**src/rtl/led_seq_ctrl.sv**
```systemverilog
`default_nettype none
// ============================================================================
//  Module   : led_seq_ctrl
//  Purpose  : Plays a range of LED patterns out of an external synchronous
//             ROM.  Each step fetches one ROM word, registers it onto the LED
//             outputs and holds it for a programmable number of cycles. The
//             range is walked up or down and either wraps (loop) or stops
//             with a one-cycle done pulse (one-shot).
//
//  Ports    : CLK      - system clock, all state changes on the rising edge
//             RESET    - synchronous, active-low reset
//             start    - one-cycle request to begin playback (IDLE only)
//             stop     - one-cycle request to abort playback
//             dir      - 0 = ascending addresses, 1 = descending
//             loop     - 1 = wrap at range end, 0 = one-shot
//             div_val  - hold time per step, in cycles minus one
//             addr_lo  - first address of the playback range
//             addr_hi  - last address of the playback range
//             rom_addr - address presented to the ROM
//             rom_rd   - high in the cycle rom_addr is to be sampled
//             rom_q    - ROM data, valid one cycle after the rom_rd cycle
//             led      - registered pattern output
//             busy     - high in every state except IDLE
//             done     - one-cycle pulse at the end of one-shot playback
//
//  Revision : 1.0  initial release
// ============================================================================
module led_seq_ctrl #(
    parameter int ADDR_W = 5,
    parameter int DATA_W = 8,
    parameter int DIV_W  = 24
) (
    input  logic              CLK,
    input  logic              RESET,
    input  logic              start,
    input  logic              stop,
    input  logic              dir,
    input  logic              loop,
    input  logic [DIV_W-1:0]  div_val,
    input  logic [ADDR_W-1:0] addr_lo,
    input  logic [ADDR_W-1:0] addr_hi,
    output logic [ADDR_W-1:0] rom_addr,
    output logic              rom_rd,
    input  logic [DATA_W-1:0] rom_q,
    output logic [DATA_W-1:0] led,
    output logic              busy,
    output logic              done
);

    // ------------------------------------------------------------------------
    // State encoding
    // ------------------------------------------------------------------------
    localparam logic [1:0] c_IDLE  = 2'd0;
    localparam logic [1:0] c_FETCH = 2'd1;
    localparam logic [1:0] c_LATCH = 2'd2;
    localparam logic [1:0] c_HOLD  = 2'd3;

    localparam logic [ADDR_W-1:0] c_ADDR_ONE = ADDR_W'(1);
    localparam logic [DIV_W-1:0]  c_DIV_ONE  = DIV_W'(1);

    // ------------------------------------------------------------------------
    // Registers
    // ------------------------------------------------------------------------
    logic [1:0]        state_q,    state_d;
    logic [DATA_W-1:0] led_q,      led_d;
    logic [ADDR_W-1:0] rom_addr_q, rom_addr_d;
    logic [DIV_W-1:0]  cnt_q,      cnt_d;
    logic              done_q,     done_d;

    // Configuration captured at an accepted start; the live inputs are
    // ignored for the rest of the run.
    logic              dir_q,      dir_d;
    logic              loop_q,     loop_d;
    logic [DIV_W-1:0]  div_q,      div_d;
    logic [ADDR_W-1:0] lo_q,       lo_d;
    logic [ADDR_W-1:0] hi_q,       hi_d;

    // ------------------------------------------------------------------------
    // Address helpers (all based on the latched configuration)
    // ------------------------------------------------------------------------
    logic              w_at_final;
    logic [ADDR_W-1:0] w_first_addr;
    logic [ADDR_W-1:0] w_step_addr;
    logic              w_start_ok;

    // The last address of the walk depends on direction: ascending ends at
    // the high bound, descending ends at the low bound.
    assign w_at_final   = dir_q ? (rom_addr_q == lo_q) : (rom_addr_q == hi_q);
    assign w_first_addr = dir_q ? hi_q : lo_q;
    // Modulo arithmetic; a legal range never steps past either end.
    assign w_step_addr  = dir_q ? (rom_addr_q - c_ADDR_ONE)
                                : (rom_addr_q + c_ADDR_ONE);

    // An empty (inverted) range or a simultaneous stop rejects the start.
    assign w_start_ok   = start && !stop && (addr_lo <= addr_hi);

    // ------------------------------------------------------------------------
    // Next-state logic
    // ------------------------------------------------------------------------
    always_comb begin
        state_d    = state_q;
        led_d      = led_q;
        rom_addr_d = rom_addr_q;
        cnt_d      = cnt_q;
        done_d     = 1'b0;
        dir_d      = dir_q;
        loop_d     = loop_q;
        div_d      = div_q;
        lo_d       = lo_q;
        hi_d       = hi_q;

        case (state_q)
            c_IDLE: begin
                if (w_start_ok) begin
                    dir_d      = dir;
                    loop_d     = loop;
                    div_d      = div_val;
                    lo_d       = addr_lo;
                    hi_d       = addr_hi;
                    rom_addr_d = dir ? addr_hi : addr_lo;
                    state_d    = c_FETCH;
                end
            end

            c_FETCH: begin
                // rom_rd is asserted for this single cycle.
                state_d = stop ? c_IDLE : c_LATCH;
            end

            c_LATCH: begin
                // ROM data arrives now; the capture completes even when a
                // stop is seen in the same cycle.
                led_d   = rom_q;
                cnt_d   = div_q;
                state_d = stop ? c_IDLE : c_HOLD;
            end

            c_HOLD: begin
                if (stop) begin
                    // Abort: LED and address freeze, no done pulse.
                    state_d = c_IDLE;
                end else if (cnt_q == '0) begin
                    if (!w_at_final) begin
                        rom_addr_d = w_step_addr;
                        state_d    = c_FETCH;
                    end else if (loop_q) begin
                        rom_addr_d = w_first_addr;
                        state_d    = c_FETCH;
                    end else begin
                        done_d     = 1'b1;
                        state_d    = c_IDLE;
                    end
                end else begin
                    cnt_d = cnt_q - c_DIV_ONE;
                end
            end

            default: begin
                state_d = c_IDLE;
            end
        endcase
    end

    // ------------------------------------------------------------------------
    // State registers with synchronous active-low reset
    // ------------------------------------------------------------------------
    always_ff @(posedge CLK) begin
        if (!RESET) begin
            state_q    <= c_IDLE;
            led_q      <= '0;
            rom_addr_q <= '0;
            cnt_q      <= '0;
            done_q     <= 1'b0;
            dir_q      <= 1'b0;
            loop_q     <= 1'b0;
            div_q      <= '0;
            lo_q       <= '0;
            hi_q       <= '0;
        end else begin
            state_q    <= state_d;
            led_q      <= led_d;
            rom_addr_q <= rom_addr_d;
            cnt_q      <= cnt_d;
            done_q     <= done_d;
            dir_q      <= dir_d;
            loop_q     <= loop_d;
            div_q      <= div_d;
            lo_q       <= lo_d;
            hi_q       <= hi_d;
        end
    end

    // ------------------------------------------------------------------------
    // Outputs
    // ------------------------------------------------------------------------
    assign rom_addr = rom_addr_q;
    assign rom_rd   = (state_q == c_FETCH);
    assign led      = led_q;
    assign busy     = (state_q != c_IDLE);
    assign done     = done_q;

endmodule
`default_nettype wire

```
**config.mk**
```make
export PLATFORM = ihp-sg13g2
export DESIGN_NAME = led_seq_ctrl
export DESIGN_NICKNAME = d
export VERILOG_FILES = /design/src/rtl/led_seq_ctrl.sv
export SDC_FILE = /design/constraint.sdc
export NUM_CORES = 1
export LEC_CHECK = 0
export BUFFER_PORTS_ARGS = -buffer_cell sg13g2_buf_1
export CORE_UTILIZATION = 58
export CTS_BUF_LIST = sg13g2_buf_8 sg13g2_buf_16
export CTS_CLUSTER_SIZE = 4
export DETAILED_ROUTE_END_ITERATION = 7
export GPL_TIMING_DRIVEN = 0
export PLACE_DENSITY = 0.82
export SETUP_SLACK_MARGIN = 0.3
export SLEW_MARGIN = 10
export SYNTH_ARGS = -nofsm -noshare
export SYNTH_HDL_FRONTEND = slang
export SYNTH_SLANG_ARGS = --single-unit
export TNS_END_PERCENT = 5
```
**constraint.sdc**
```tcl
create_clock -name CLK -period 2.12 [get_ports CLK]
set_clock_uncertainty 0.1 [all_clocks]
set_input_delay 0.53 -clock CLK [delete_from_list [all_inputs] [get_ports CLK]]
set_output_delay 0.53 -clock CLK [all_outputs]
set_load 0.02 [all_outputs]
```
==> results of run 1 <==
[cell families (layout without fill, tap and decap cells)]
kind of cell	Yosys count	in the layout	synth area share, %
AOI/OAI and AO/OA	133	133	16.5
xor gates and xnor gates	9	9	1.66
buffers and inverters	52	181	4.98
DFF	76	76	47.3
muxes	19	19	4.38
other	1	76	0.0923
and+or+nand+nor	239	239	25.1
[through the flow]
step	cell area [sq um]	cells	util (%)	worst slack [ps]	setup TNS (ps)
after floorplan	8410	604	-	481	0
after global placement	8850	664	67.1	125	0
after detailed placement	9080	697	69.0	-163	-2920
after CTS	9950	724	75.5	237	0
after global routing	10100	733	76.9	284	0
final	10100	733	76.9	355	0
[registers in the layout, summed over array words and instances (netlist names)]
name / flops
cnt_q: 24
led: 8
hi_q: 5
div_q: 24
lo_q: 5
loop_q: 1
done: 1
dir_q: 1
rom_addr: 5
state_q: 2
[cell type report]
| cell class | count | share of cell area, % |
|---|---|---|
| tie | 76 | 5.45 |
| buffer | 40 | 3.39 |
| multi-input combinational | 400 | 37.6 |
| timing repair buffer | 108 | 8.60 |
| sequential | 76 | 36.8 |
| inverter | 12 | 0.645 |
| clock inverter | 4 | 0.215 |
| clock buffer | 17 | 7.40 |
[worst max path at each step]
stage | startpoint | end | depth (start not counted)
floorplan | stop | dir_q$_SDFFE_PN0P_ | 8
global placement | addr_hi[3] | div_q[4]$_SDFFE_PN0P_ | 8
detailed placement | stop | div_q[0]$_SDFFE_PN0P_ | 11
CTS | stop | div_q[21]$_SDFFE_PN0P_ | 11
global route | state_q[0]$_SDFFE_PN0P_ | rom_rd | 6
finish | state_q[0]$_SDFFE_PN0P_ | rom_rd | 6
[cell usage after synthesis, types with 3 or more instances]
master / n
nand2_1: 117
dfrbpq_1: 76
a21oi_1: 66
o21ai_1: 36
buf_1: 34
nor2_1: 30
mux2_1: 19
nor3_1: 18
a22oi_1: 17
nand2b_1: 17
nand3_1: 14
inv_1: 12
nor4_1: 11
a21o_1: 10
nor2b_1: 9
and2_1: 8
xnor2_1: 8
nand4_1: 5
a221oi_1: 4
buf_2: 3
[timing repair]
| item | in CTS | in global routing |
|---|---|---|
| resized for setup | 9 | 32 |
| pin swaps | 3 | 5 |
| hold buffers | 0 | 0 |
| endpoints found under the setup margin | 53 | 55 |
| setup buffers | 6 | 9 |
[worst min-delay path: cells and delay by family (launching register included)]
kind | cells | cell delay [ps]
AOI/OAI and AO/OA | 1 | 50
and+or+nand+nor | 1 | 30
DFF | 1 | 170
[power groups by stage]
stage | clock network, mW | registers [mW] | logic, mW
after floorplan | 0 | 2.02 | 0.151
after global placement | 0 | 2.02 | 0.215
after detailed placement | 0 | 2.02 | 0.237
after CTS | 1.63 | 2.00 | 0.252
after global routing | 1.68 | 2.00 | 0.299
final | 1.61 | 2.00 | 0.273
[routing by layer]
layer / share of wire, % / vias up / wire (um)
Metal5: 0.087 / - / 16
Metal4: 6.5 / 2 / 1190
Metal3: 43 / 195 / 7880
Metal2: 51 / 2006 / 9350
Metal1: - / 2204 / -
==> results.sh, run 1 <==
export IMPL_synth_top_area_share_pct=47.3
export IMPL_crit_path_max_incr_delay_ps=180
export IMPL_p_sw_share_pct=17.0
export IMPL_holdWs_ps=195
export IMPL_clkTransAtPathRegs_ps=30
export IMPL_pwr_share_seq_pct=51.5
export IMPL_yosys_most_used_dff="dfrbpq_1"
export IMPL_clock_latency_ps=300
export IMPL_cpMaxStageDelayCell="dfrbpq_1"
export IMPL_numCtsBuffers=17
export IMPL_clockPowerShare_pct=41.5
export IMPL_r2r_cells=8
export IMPL_areaGrowthSynthToFinish_pct=28.8
export IMPL_grt_overflow_total=0
export IMPL_tapCellCount=0
export IMPL_htree_levels=4
export IMPL_crit_arrival_ps=1140
export IMPL_crit_type="flip-flop to output pin"
export IMPL_relSlewSlack_pct=85.1
export IMPL_layout_cells_most_common="buf_1"
export IMPL_port_buffers=60
export IMPL_cts_root_buffer="buf_8"
export IMPL_min_to="led[6]$_SDFFE_PN0P_"
export IMPL_synth_avg_cell_area_sq_um=14.9
export IMPL_r2r_end="cnt_q[15]$_SDFFE_PN0P_"
export IMPL_drt_iter0_markers=424
export IMPL_switchingPower_mw=0.660
export IMPL_dieArea_sq_mm=0.0229
export IMPL_cp_start_kind="flip-flop"
export IMPL_rsz0062_at_grt="yes"
export IMPL_cap_violations=0
export IMPL_finalHoldViolations=0
export IMPL_drive_gt1_share_pct=8.05
export IMPL_timing_rr_start="cnt_q[10]$_SDFFE_PN0P_"
export IMPL_synth_top_area_cell="dfrbpq_1"
export IMPL_nets=779
export IMPL_drv_fanout=1
export IMPL_metal4_usage_pct=1.08
export IMPL_cpMostUsedCell="buf_1"
export IMPL_die_h_um=151
export IMPL_worstPathRequired_ps=1490
export IMPL_synth_seq_area_share_pct=47.3
export IMPL_setup_viol=0
export IMPL_routedWlPerCell_um=25.2
export IMPL_violations="fanout limit"
export IMPL_status="finished with violations"
export IMPL_cts_tree="done"
export IMPL_fillers=573
export IMPL_initial_core_util_pct=59.7
export IMPL_slew_viol_final=0
export IMPL_ys_top_cells_by_area="dfrbpq_1 47%, nand2_1 11%, a21oi_1 7.6%"
export IMPL_cts_sink_count=76
export IMPL_hp_class="flip-flop to flip-flop"
export IMPL_drc=0
export IMPL_clockBufferDepth=2
export IMPL_period_needed_ps=1770
export IMPL_grt_max_degree=17
export IMPL_layout_area_seq_sq_mm=0.00372
export IMPL_yosysWarnings=1
export IMPL_combPwrFrac_pct=7.0
export IMPL_grt_busiest_layer="Metal2"
export IMPL_synth_cells=529
export IMPL_whs_path_depth=2
export IMPL_total_power_mw=3.89
export IMPL_cp_cell_sequence="buf_1 > buf_4 > inv_1 > buf_2 > nor2_1 > buf_1"
export IMPL_grtUsagemetal2_pct=26.9
export IMPL_cp_end_kind="output pin"
export IMPL_grt_usage_pct=10.8
export IMPL_die_x_um=151
export IMPL_path_buf_inv=5
export IMPL_gp_congestion=0.523
export IMPL_final_cell_mix="118 x buf_1, 115 x nand2_1, 76 x dfrbpq_1, 76 x tiehi, 66 x a21oi_1"
export IMPL_crit_fanout=8
export IMPL_hold_path_startpoint="led[6]$_SDFFE_PN0P_"
export IMPL_num_vias=4407
export IMPL_gr_usage_metal3_pct=16.5
export IMPL_synth_cell_types=32
export IMPL_hpwl_um=14000
export IMPL_worstMarginPinSlew_ps=374
export IMPL_reg2reg_slack_ps=360
export IMPL_leakage_nw=255
export IMPL_n_antenna_cell=0
export IMPL_critical_path_top_delay_family="buffers and inverters"
export IMPL_ios=64
export IMPL_multi_input_area_sq_mm=0.00380
export IMPL_core_sq_mm=0.0132
export IMPL_wl_um=18400
export IMPL_intPower_mw=3.23
export IMPL_grt_pass1_vias=4352
export IMPL_ir_drop_mv=5.92
export IMPL_power_density_mw_per_mm2=384
export IMPL_yosys_register_bits=76
export IMPL_grt_pass1_wl_um=28400
export IMPL_routed_via_density=6.01
export IMPL_row_count=30
export IMPL_ant_nets=0
export IMPL_syn_cell_area_sq_mm=0.00787
export IMPL_dr_pass1_iters=5
export IMPL_antenna_found_initial=0
export IMPL_fin_crit_sh_pct=83.3
export IMPL_fmax_ghz=0.566
Note: power is estimated with default switching activity, not from simulation.
==> inputs of run 2 (changes only) <==
Settings changed: ABC_AREA set to 1, CORE_UTILIZATION 58 to 52, PLACE_DENSITY 0.82 to 0.78.
Clock period 2.12 ns to 1.42 ns, I/O delays scaled along.
==> run 2 against run 1 <==
Compared with the run above: the run ends with fanout limit, setup timing unresolved; via count up 5.3%; design area grew 11%; routed wire length up 8.9%; cell count increased by 7.2%; clock-buffer cell count is the same; sequential share of layout area is 3.4 points lower; setup slack got worse by 1100 ps; synthesized cell count grew 4.3%; non-clock buffer count increased by 13.
==> results.sh, run 2 <==
export IMPL_antenna_found_initial=0
export IMPL_violations="fanout limit, setup timing"
export IMPL_ir_drop_mv=11.6
export IMPL_synth_top_area_cell="dfrbpq_1"
export IMPL_fin_cells=786
export IMPL_htree_levels=4
export IMPL_hold_path_startpoint="rom_q[7]"
export IMPL_cpMaxStageDelayCell="dfrbpq_2"
export IMPL_dieArea_sq_mm=0.0247
export IMPL_wl_um=20100
export IMPL_cp_start_kind="flip-flop"
export IMPL_worstMarginPinSlew_ps=250
export IMPL_dr_pass1_iters=4
export IMPL_grt_overflow_total=0
export IMPL_areaGrowthSynthToFinish_pct=44.5
export IMPL_ys_top_cells_by_area="dfrbpq_1 48%, o21ai_1 11%, a21oi_1 11%"
export IMPL_clkTransAtPathRegs_ps=30
export IMPL_cp_end_kind="flip-flop"
export IMPL_setup_viol=32
export IMPL_crit_path_max_incr_delay_ps=200
export IMPL_place_inst=720
export IMPL_synth_seq_area_share_pct=48.0
export IMPL_hpwl_um=13800
export IMPL_finalHoldViolations=0
export IMPL_leakage_nw=296
export IMPL_crit_type="flip-flop to flip-flop"
export IMPL_fin_crit_sh_pct=153
export IMPL_drc=0
export IMPL_numCtsBuffers=17
export IMPL_r2r_cells=23
export IMPL_synth_cell_types=28
export IMPL_path_buf_inv=15
export IMPL_synth_most_common_cell="o21ai_1"
export IMPL_critical_path_top_delay_family="buffers and inverters"
export IMPL_relSlewSlack_pct=90.0
export IMPL_tapCellCount=0
export IMPL_worstPathRequired_ps=1490
export IMPL_gp_congestion=0.534
export IMPL_routedWlPerCell_um=25.5
export IMPL_reg2reg_slack_ps=-760
export IMPL_timing_rr_start="cnt_q[0]$_SDFFE_PN0P_"
export IMPL_slew_viol_final=0
export IMPL_n_antenna_cell=0
export IMPL_yosys_register_bits=76
export IMPL_syn_cell_area_sq_mm=0.00775
export IMPL_whs_path_depth=3
export IMPL_crit_fanout=3
export IMPL_clockBufferDepth=2
export IMPL_grt_usage_pct=11.2
export IMPL_drive_gt1_share_pct=17.6
export IMPL_r2r_end="cnt_q[8]$_SDFFE_PN0P_"
export IMPL_power_density_mw_per_mm2=600
export IMPL_wl_metal3_um=8360
export IMPL_wl_metal2_um=10200
export IMPL_core_sq_mm=0.0142
export IMPL_cap_violations=0
export IMPL_rsz0062_at_grt="yes"
export IMPL_initial_core_util_pct=54.5
export IMPL_grt_pass1_wl_um=30700
export IMPL_die_h_um=157
export IMPL_cts_tree="done"
export IMPL_synth_top_area_share_pct=48.0
export IMPL_die_x_um=157
export IMPL_cts_sink_count=76
export IMPL_ios=64
export IMPL_yosysWarnings=1
export IMPL_synth_common_cells="96 x o21ai_1, 90 x a21oi_1, 82 x inv_1"
export IMPL_crit_arrival_ps=2250
export IMPL_final_cell_mix="106 x buf_1, 96 x o21ai_1, 89 x inv_1"
export IMPL_row_count=31
export IMPL_total_power_mw=6.72
export IMPL_grt_pass1_vias=4592
export IMPL_layout_cells_most_common="buf_1"
export IMPL_cpMostUsedCell="buf_1"
export IMPL_drv_fanout=1
export IMPL_grt_max_degree=17
export IMPL_final_area_sq_mm=0.0112
export IMPL_fmax_ghz=0.459
export IMPL_routed_via_density=5.90
export IMPL_fin_util_pct=78.7
export IMPL_yosys_most_used_dff="dfrbpq_1"
export IMPL_hp_class="input pin to flip-flop"
export IMPL_cp_cell_sequence="nor2_2 > nand4_1 > nor3_2 > buf_1 > buf_1 > buf_1 > buf_1 > buf_1 > buf_1 > buf_1 > buf_1 > buf_1 > buf_1 > buf_1 > buf_2 > buf_2 > buf_1 > buf_2 > nand2_2 > nand2_2 > nand3_1 > o21ai_1 > a21oi_1"
export IMPL_synth_avg_cell_area_sq_um=14.0
export IMPL_min_to="led[7]$_SDFFE_PN0P_"
export IMPL_synth_cells=552
export IMPL_num_vias=4640
export IMPL_drt_iter0_markers=447
export IMPL_status="finished with violations"
export IMPL_wl_metal4_um=1480
export IMPL_clock_latency_ps=300
export IMPL_holdWs_ps=121
export IMPL_setup_ws_ps=-757
export IMPL_period_needed_ps=2180
export IMPL_nets=821
export IMPL_dpl_cell_area_sq_mm=0.00897
export IMPL_cts_root_buffer="buf_8"
export IMPL_port_buffers=61
export IMPL_ant_nets=0
run 2: kinds of logic after synthesis:
family	count (synthesis)	share of synthesized area, %
other	1	0.0937
AND/OR/NAND/NOR	146	15.5
buffers and inverters	116	9.90
flip-flops	76	48.0
AO/OA/AOI/OAI	196	23.3
XOR/XNOR	17	3.18
run 2: how the worst max path moves through the flow:
stage,endpoint,cells after the start,startpoint
floorplan,cnt_q[21]$_SDFFE_PN0P_,14,cnt_q[0]$_SDFFE_PN0P_
global placement,rom_addr[2]$_SDFFE_PN0P_,13,cnt_q[0]$_SDFFE_PN0P_
detailed placement,cnt_q[0]$_SDFFE_PN0P_,13,cnt_q[1]$_SDFFE_PN0P_
CTS,cnt_q[19]$_SDFFE_PN0P_,17,cnt_q[1]$_SDFFE_PN0P_
global route,cnt_q[8]$_SDFFE_PN0P_,23,cnt_q[0]$_SDFFE_PN0P_
finish,cnt_q[8]$_SDFFE_PN0P_,23,cnt_q[0]$_SDFFE_PN0P_
run 2: per-stage QoR:
stage / worst slack [ps] / setup TNS [ps]
CTS: -657 / -18530
floorplan: -478 / -13840
global placement: -818 / -35380
detailed placement: -1110 / -45430
finish: -757 / -18900
global route: -897 / -23620
run 2: cell type report:
class	count	area, sq um
Fill cell	530	3030
Buffer	34	570
Sequential cell	76	3740
Timing Repair Buffer	127	1560
Clock buffer	17	749
Inverter	82	486
Tie cell	76	552
Clock inverter	15	81.6
Multi-Input combinational cell	359	3470
run 2: power breakdown:
part           switching (mW)  internal [mW]
Clock                   0.774           1.72
Sequential             0.0533           3.06
Combinational           0.594          0.521
run 2: worst register-to-register path, delay by kind of cell (launching register included):
family / cells / stage delay [ps]
AO/OA/AOI/OAI: 2 / 150
AND/OR/NAND/NOR: 6 / 570
buffers and inverters: 15 / 1040
flip-flops: 1 / 200
run 2: repair_timing:
item                                    CTS  global route
hold endpoints to repair                  0             0
pin swaps                                43            38
setup buffers                            30             4
gates resized for setup                 141            30
hold buffers                              0             0
endpoints found under the setup margin   81            81
run 2: layer usage:
layer / vias up / track usage, % / share of wire (%)
Metal1: 2259 / - / -
Metal2: 2141 / 28.5 / 51
Metal3: 238 / 16.7 / 42
Metal4: 2 / 0.905 / 7.4
Metal5: - / 0 / 0.010
==> inputs of run 3 (changes only) <==
Settings changed: BUFFER_PORTS_ARGS -buffer_cell sg13g2_buf_1 to -buffer_cell sg13g2_buf_4.
==> run 3 against run 2 <==
Compared with the run above: the run still ends with fanout limit, setup timing unresolved; clock power about the same; power increased by 0.19%; first-iteration DRC count decreased by 13%; highest routed layer unchanged.
==> results.sh, run 3 (synthesis results as in run 2) <==
export IMPL_status="finished with violations"
export IMPL_violations="fanout limit, setup timing"
export IMPL_leakage_nw=293
export IMPL_core_sq_mm=0.0142
export IMPL_top_layer="Metal5"
export IMPL_switchingPower_mw=1.42
export IMPL_setup_ws_ps=-834
export IMPL_wl_metal2_um=9810
export IMPL_rsz0062_at_grt="yes"
export IMPL_intPower_mw=5.31
export IMPL_crit_arrival_ps=2320
export IMPL_cpMostUsedCell="buf_1"
export IMPL_die_h_um=157
export IMPL_wl_um=19700
export IMPL_ir_drop_mv=9.57
export IMPL_relSlewSlack_pct=90.2
export IMPL_final_cell_mix="96 x o21ai_1, 92 x inv_1, 76 x a21oi_1, 76 x tiehi, 66 x dfrbpq_1"
export IMPL_fillers=559
export IMPL_r2r_end="cnt_q[8]$_SDFFE_PN0P_"
export IMPL_holdWs_ps=129
export IMPL_hpwl_um=14000
export IMPL_slew_viol_final=0
export IMPL_period_needed_ps=2250
export IMPL_layout_cells_most_common="o21ai_1"
export IMPL_numCtsBuffers=17
export IMPL_p_sw_share_pct=21.1
export IMPL_htree_levels=4
export IMPL_gp_congestion=0.537
export IMPL_clock_latency_ps=290
export IMPL_drc=0
export IMPL_crit_type="flip-flop to flip-flop"
export IMPL_crit_path_max_incr_delay_ps=190
export IMPL_num_vias=4627
export IMPL_path_buf_inv=17
export IMPL_nets=826
export IMPL_ant_nets=0
export IMPL_row_count=31
export IMPL_grt_usage_pct=10.9
export IMPL_hold_buffers=0
export IMPL_grt_overflow_total=0
export IMPL_layout_area_seq_sq_mm=0.00374
export IMPL_initial_core_util_pct=54.5
export IMPL_final_area_sq_mm=0.0111
export IMPL_hp_class="input pin to flip-flop"
export IMPL_routedWlPerCell_um=24.9
export IMPL_cpMaxStageDelayCell="dfrbpq_2"
export IMPL_ios=64
export IMPL_fmax_ghz=0.444
export IMPL_clkTransAtPathRegs_ps=30
export IMPL_combPwrFrac_pct=17.0
export IMPL_dieArea_sq_mm=0.0247
export IMPL_reg2reg_slack_ps=-830
export IMPL_r2r_cells=25
export IMPL_worstMarginPinSlew_ps=247
export IMPL_drv_fanout=1
export IMPL_grt_pass1_wl_um=30200
export IMPL_fin_tns_setup_ps=-23500
export IMPL_n_antenna_cell=0
export IMPL_cts_root_buffer="buf_8"
export IMPL_cts_tree="done"
export IMPL_port_buffers=61
export IMPL_min_to="led[7]$_SDFFE_PN0P_"
export IMPL_timing_rr_start="cnt_q[1]$_SDFFE_PN0P_"
export IMPL_cts_sink_count=76
export IMPL_grt_pass1_vias=4568
export IMPL_crit_fanout=2
export IMPL_power_density_mw_per_mm2=607
export IMPL_drt_iter0_markers=389
export IMPL_clockPowerShare_pct=36.7
export IMPL_drive_gt1_share_pct=22.0
export IMPL_worstPathRequired_ps=1480
export IMPL_routed_via_density=5.85
export IMPL_dr_pass1_iters=4
export IMPL_tapCellCount=0
export IMPL_dpl_cell_area_sq_mm=0.00941
export IMPL_cp_start_kind="flip-flop"
export IMPL_setup_viol=32
export IMPL_clockBufferDepth=2
export IMPL_pwr_share_seq_pct=46.3
export IMPL_cp_end_kind="flip-flop"
export IMPL_die_x_um=157
export IMPL_whs_path_depth=3
export IMPL_grt_max_degree=17
export IMPL_areaGrowthSynthToFinish_pct=43.2
export IMPL_hold_path_startpoint="rom_q[7]"
export IMPL_multi_input_area_sq_mm=0.00341
export IMPL_antenna_found_initial=0
export IMPL_total_power_mw=6.73
export IMPL_cap_violations=0
export IMPL_fin_crit_sh_pct=159
export IMPL_finalHoldViolations=0
export IMPL_fin_util_pct=78.0
export IMPL_wl_metal3_um=8170
export IMPL_wl_metal4_um=1630
export IMPL_critical_path_top_delay_family="buffers and inverters"
-- run 3: changes by cell type in the layout (fill, tap and decap cells not counted), moves of 3 or more --
cell,change
buf_1,-41
dfrbpq_1,-3
dfrbpq_2,+3
inv_1,+3
a21oi_2,-13
a21oi_1,+13
buf_8,+7
buf_16,-15
buf_4,+55
-- run 3: area by class of cell --
cell class	instances	area share (%)
clock buffers	17	6.75
tie cells	76	4.97
clock inverters	15	0.736
flip-flops and latches	76	33.7
inverters	82	4.14
multi-input cells	359	30.7
repair buffers	132	15.7
plain buffers	34	3.29
-- run 3: worst max-delay path by stage --
stage                               start  cells past startpoint  slack (ps)                      to
floorplan           cnt_q[0]$_SDFFE_PN0P_                     14        -480  cnt_q[21]$_SDFFE_PN0P_
global placement    cnt_q[0]$_SDFFE_PN0P_                     14        -810  cnt_q[22]$_SDFFE_PN0P_
detailed placement  cnt_q[0]$_SDFFE_PN0P_                     15       -1050   cnt_q[3]$_SDFFE_PN0P_
CTS                 cnt_q[0]$_SDFFE_PN0P_                     25        -630   cnt_q[8]$_SDFFE_PN0P_
global route        cnt_q[1]$_SDFFE_PN0P_                     25        -990   cnt_q[8]$_SDFFE_PN0P_
finish              cnt_q[1]$_SDFFE_PN0P_                     25        -830   cnt_q[8]$_SDFFE_PN0P_
-- run 3: through the flow --
stage	instances	worst slack [ps]
after floorplan	627	-478
after global placement	688	-806
after detailed placement	720	-1050
after CTS	785	-628
after global routing	791	-986
final	791	-834
-- run 3: routing by layer --
metal	vias up	global-route usage [%]
Metal1	2269	-
Metal3	275	16.5
Metal4	6	0.961
Metal2	2077	27.4
Metal5	-	0
-- run 3: repair_timing --
item	in CTS	in global routing
gates cloned	0	0
gates resized for setup	70	45
pin swaps	14	26
setup endpoints to repair	82	79
setup buffers	33	6
-- run 3: power groups by stage --
stage,registers [mW],logic [mW],clock network (mW)
2_1_floorplan,3.13,0.480,0
3_3_place_gp,3.13,0.691,0
3_5_place_dp,3.13,0.734,0
4_1_cts,3.11,0.958,2.49
5_1_grt,3.13,1.23,2.58
6_report,3.12,1.15,2.47
-- run 3: worst reg2reg max path, delay by kind of cell, from the launching register on --
family / cells / stage delay [ps]
buffers and inverters: 17 / 1170
and+or+nand+nor: 6 / 540
DFF: 1 / 190
AOI/OAI and AO/OA: 2 / 140
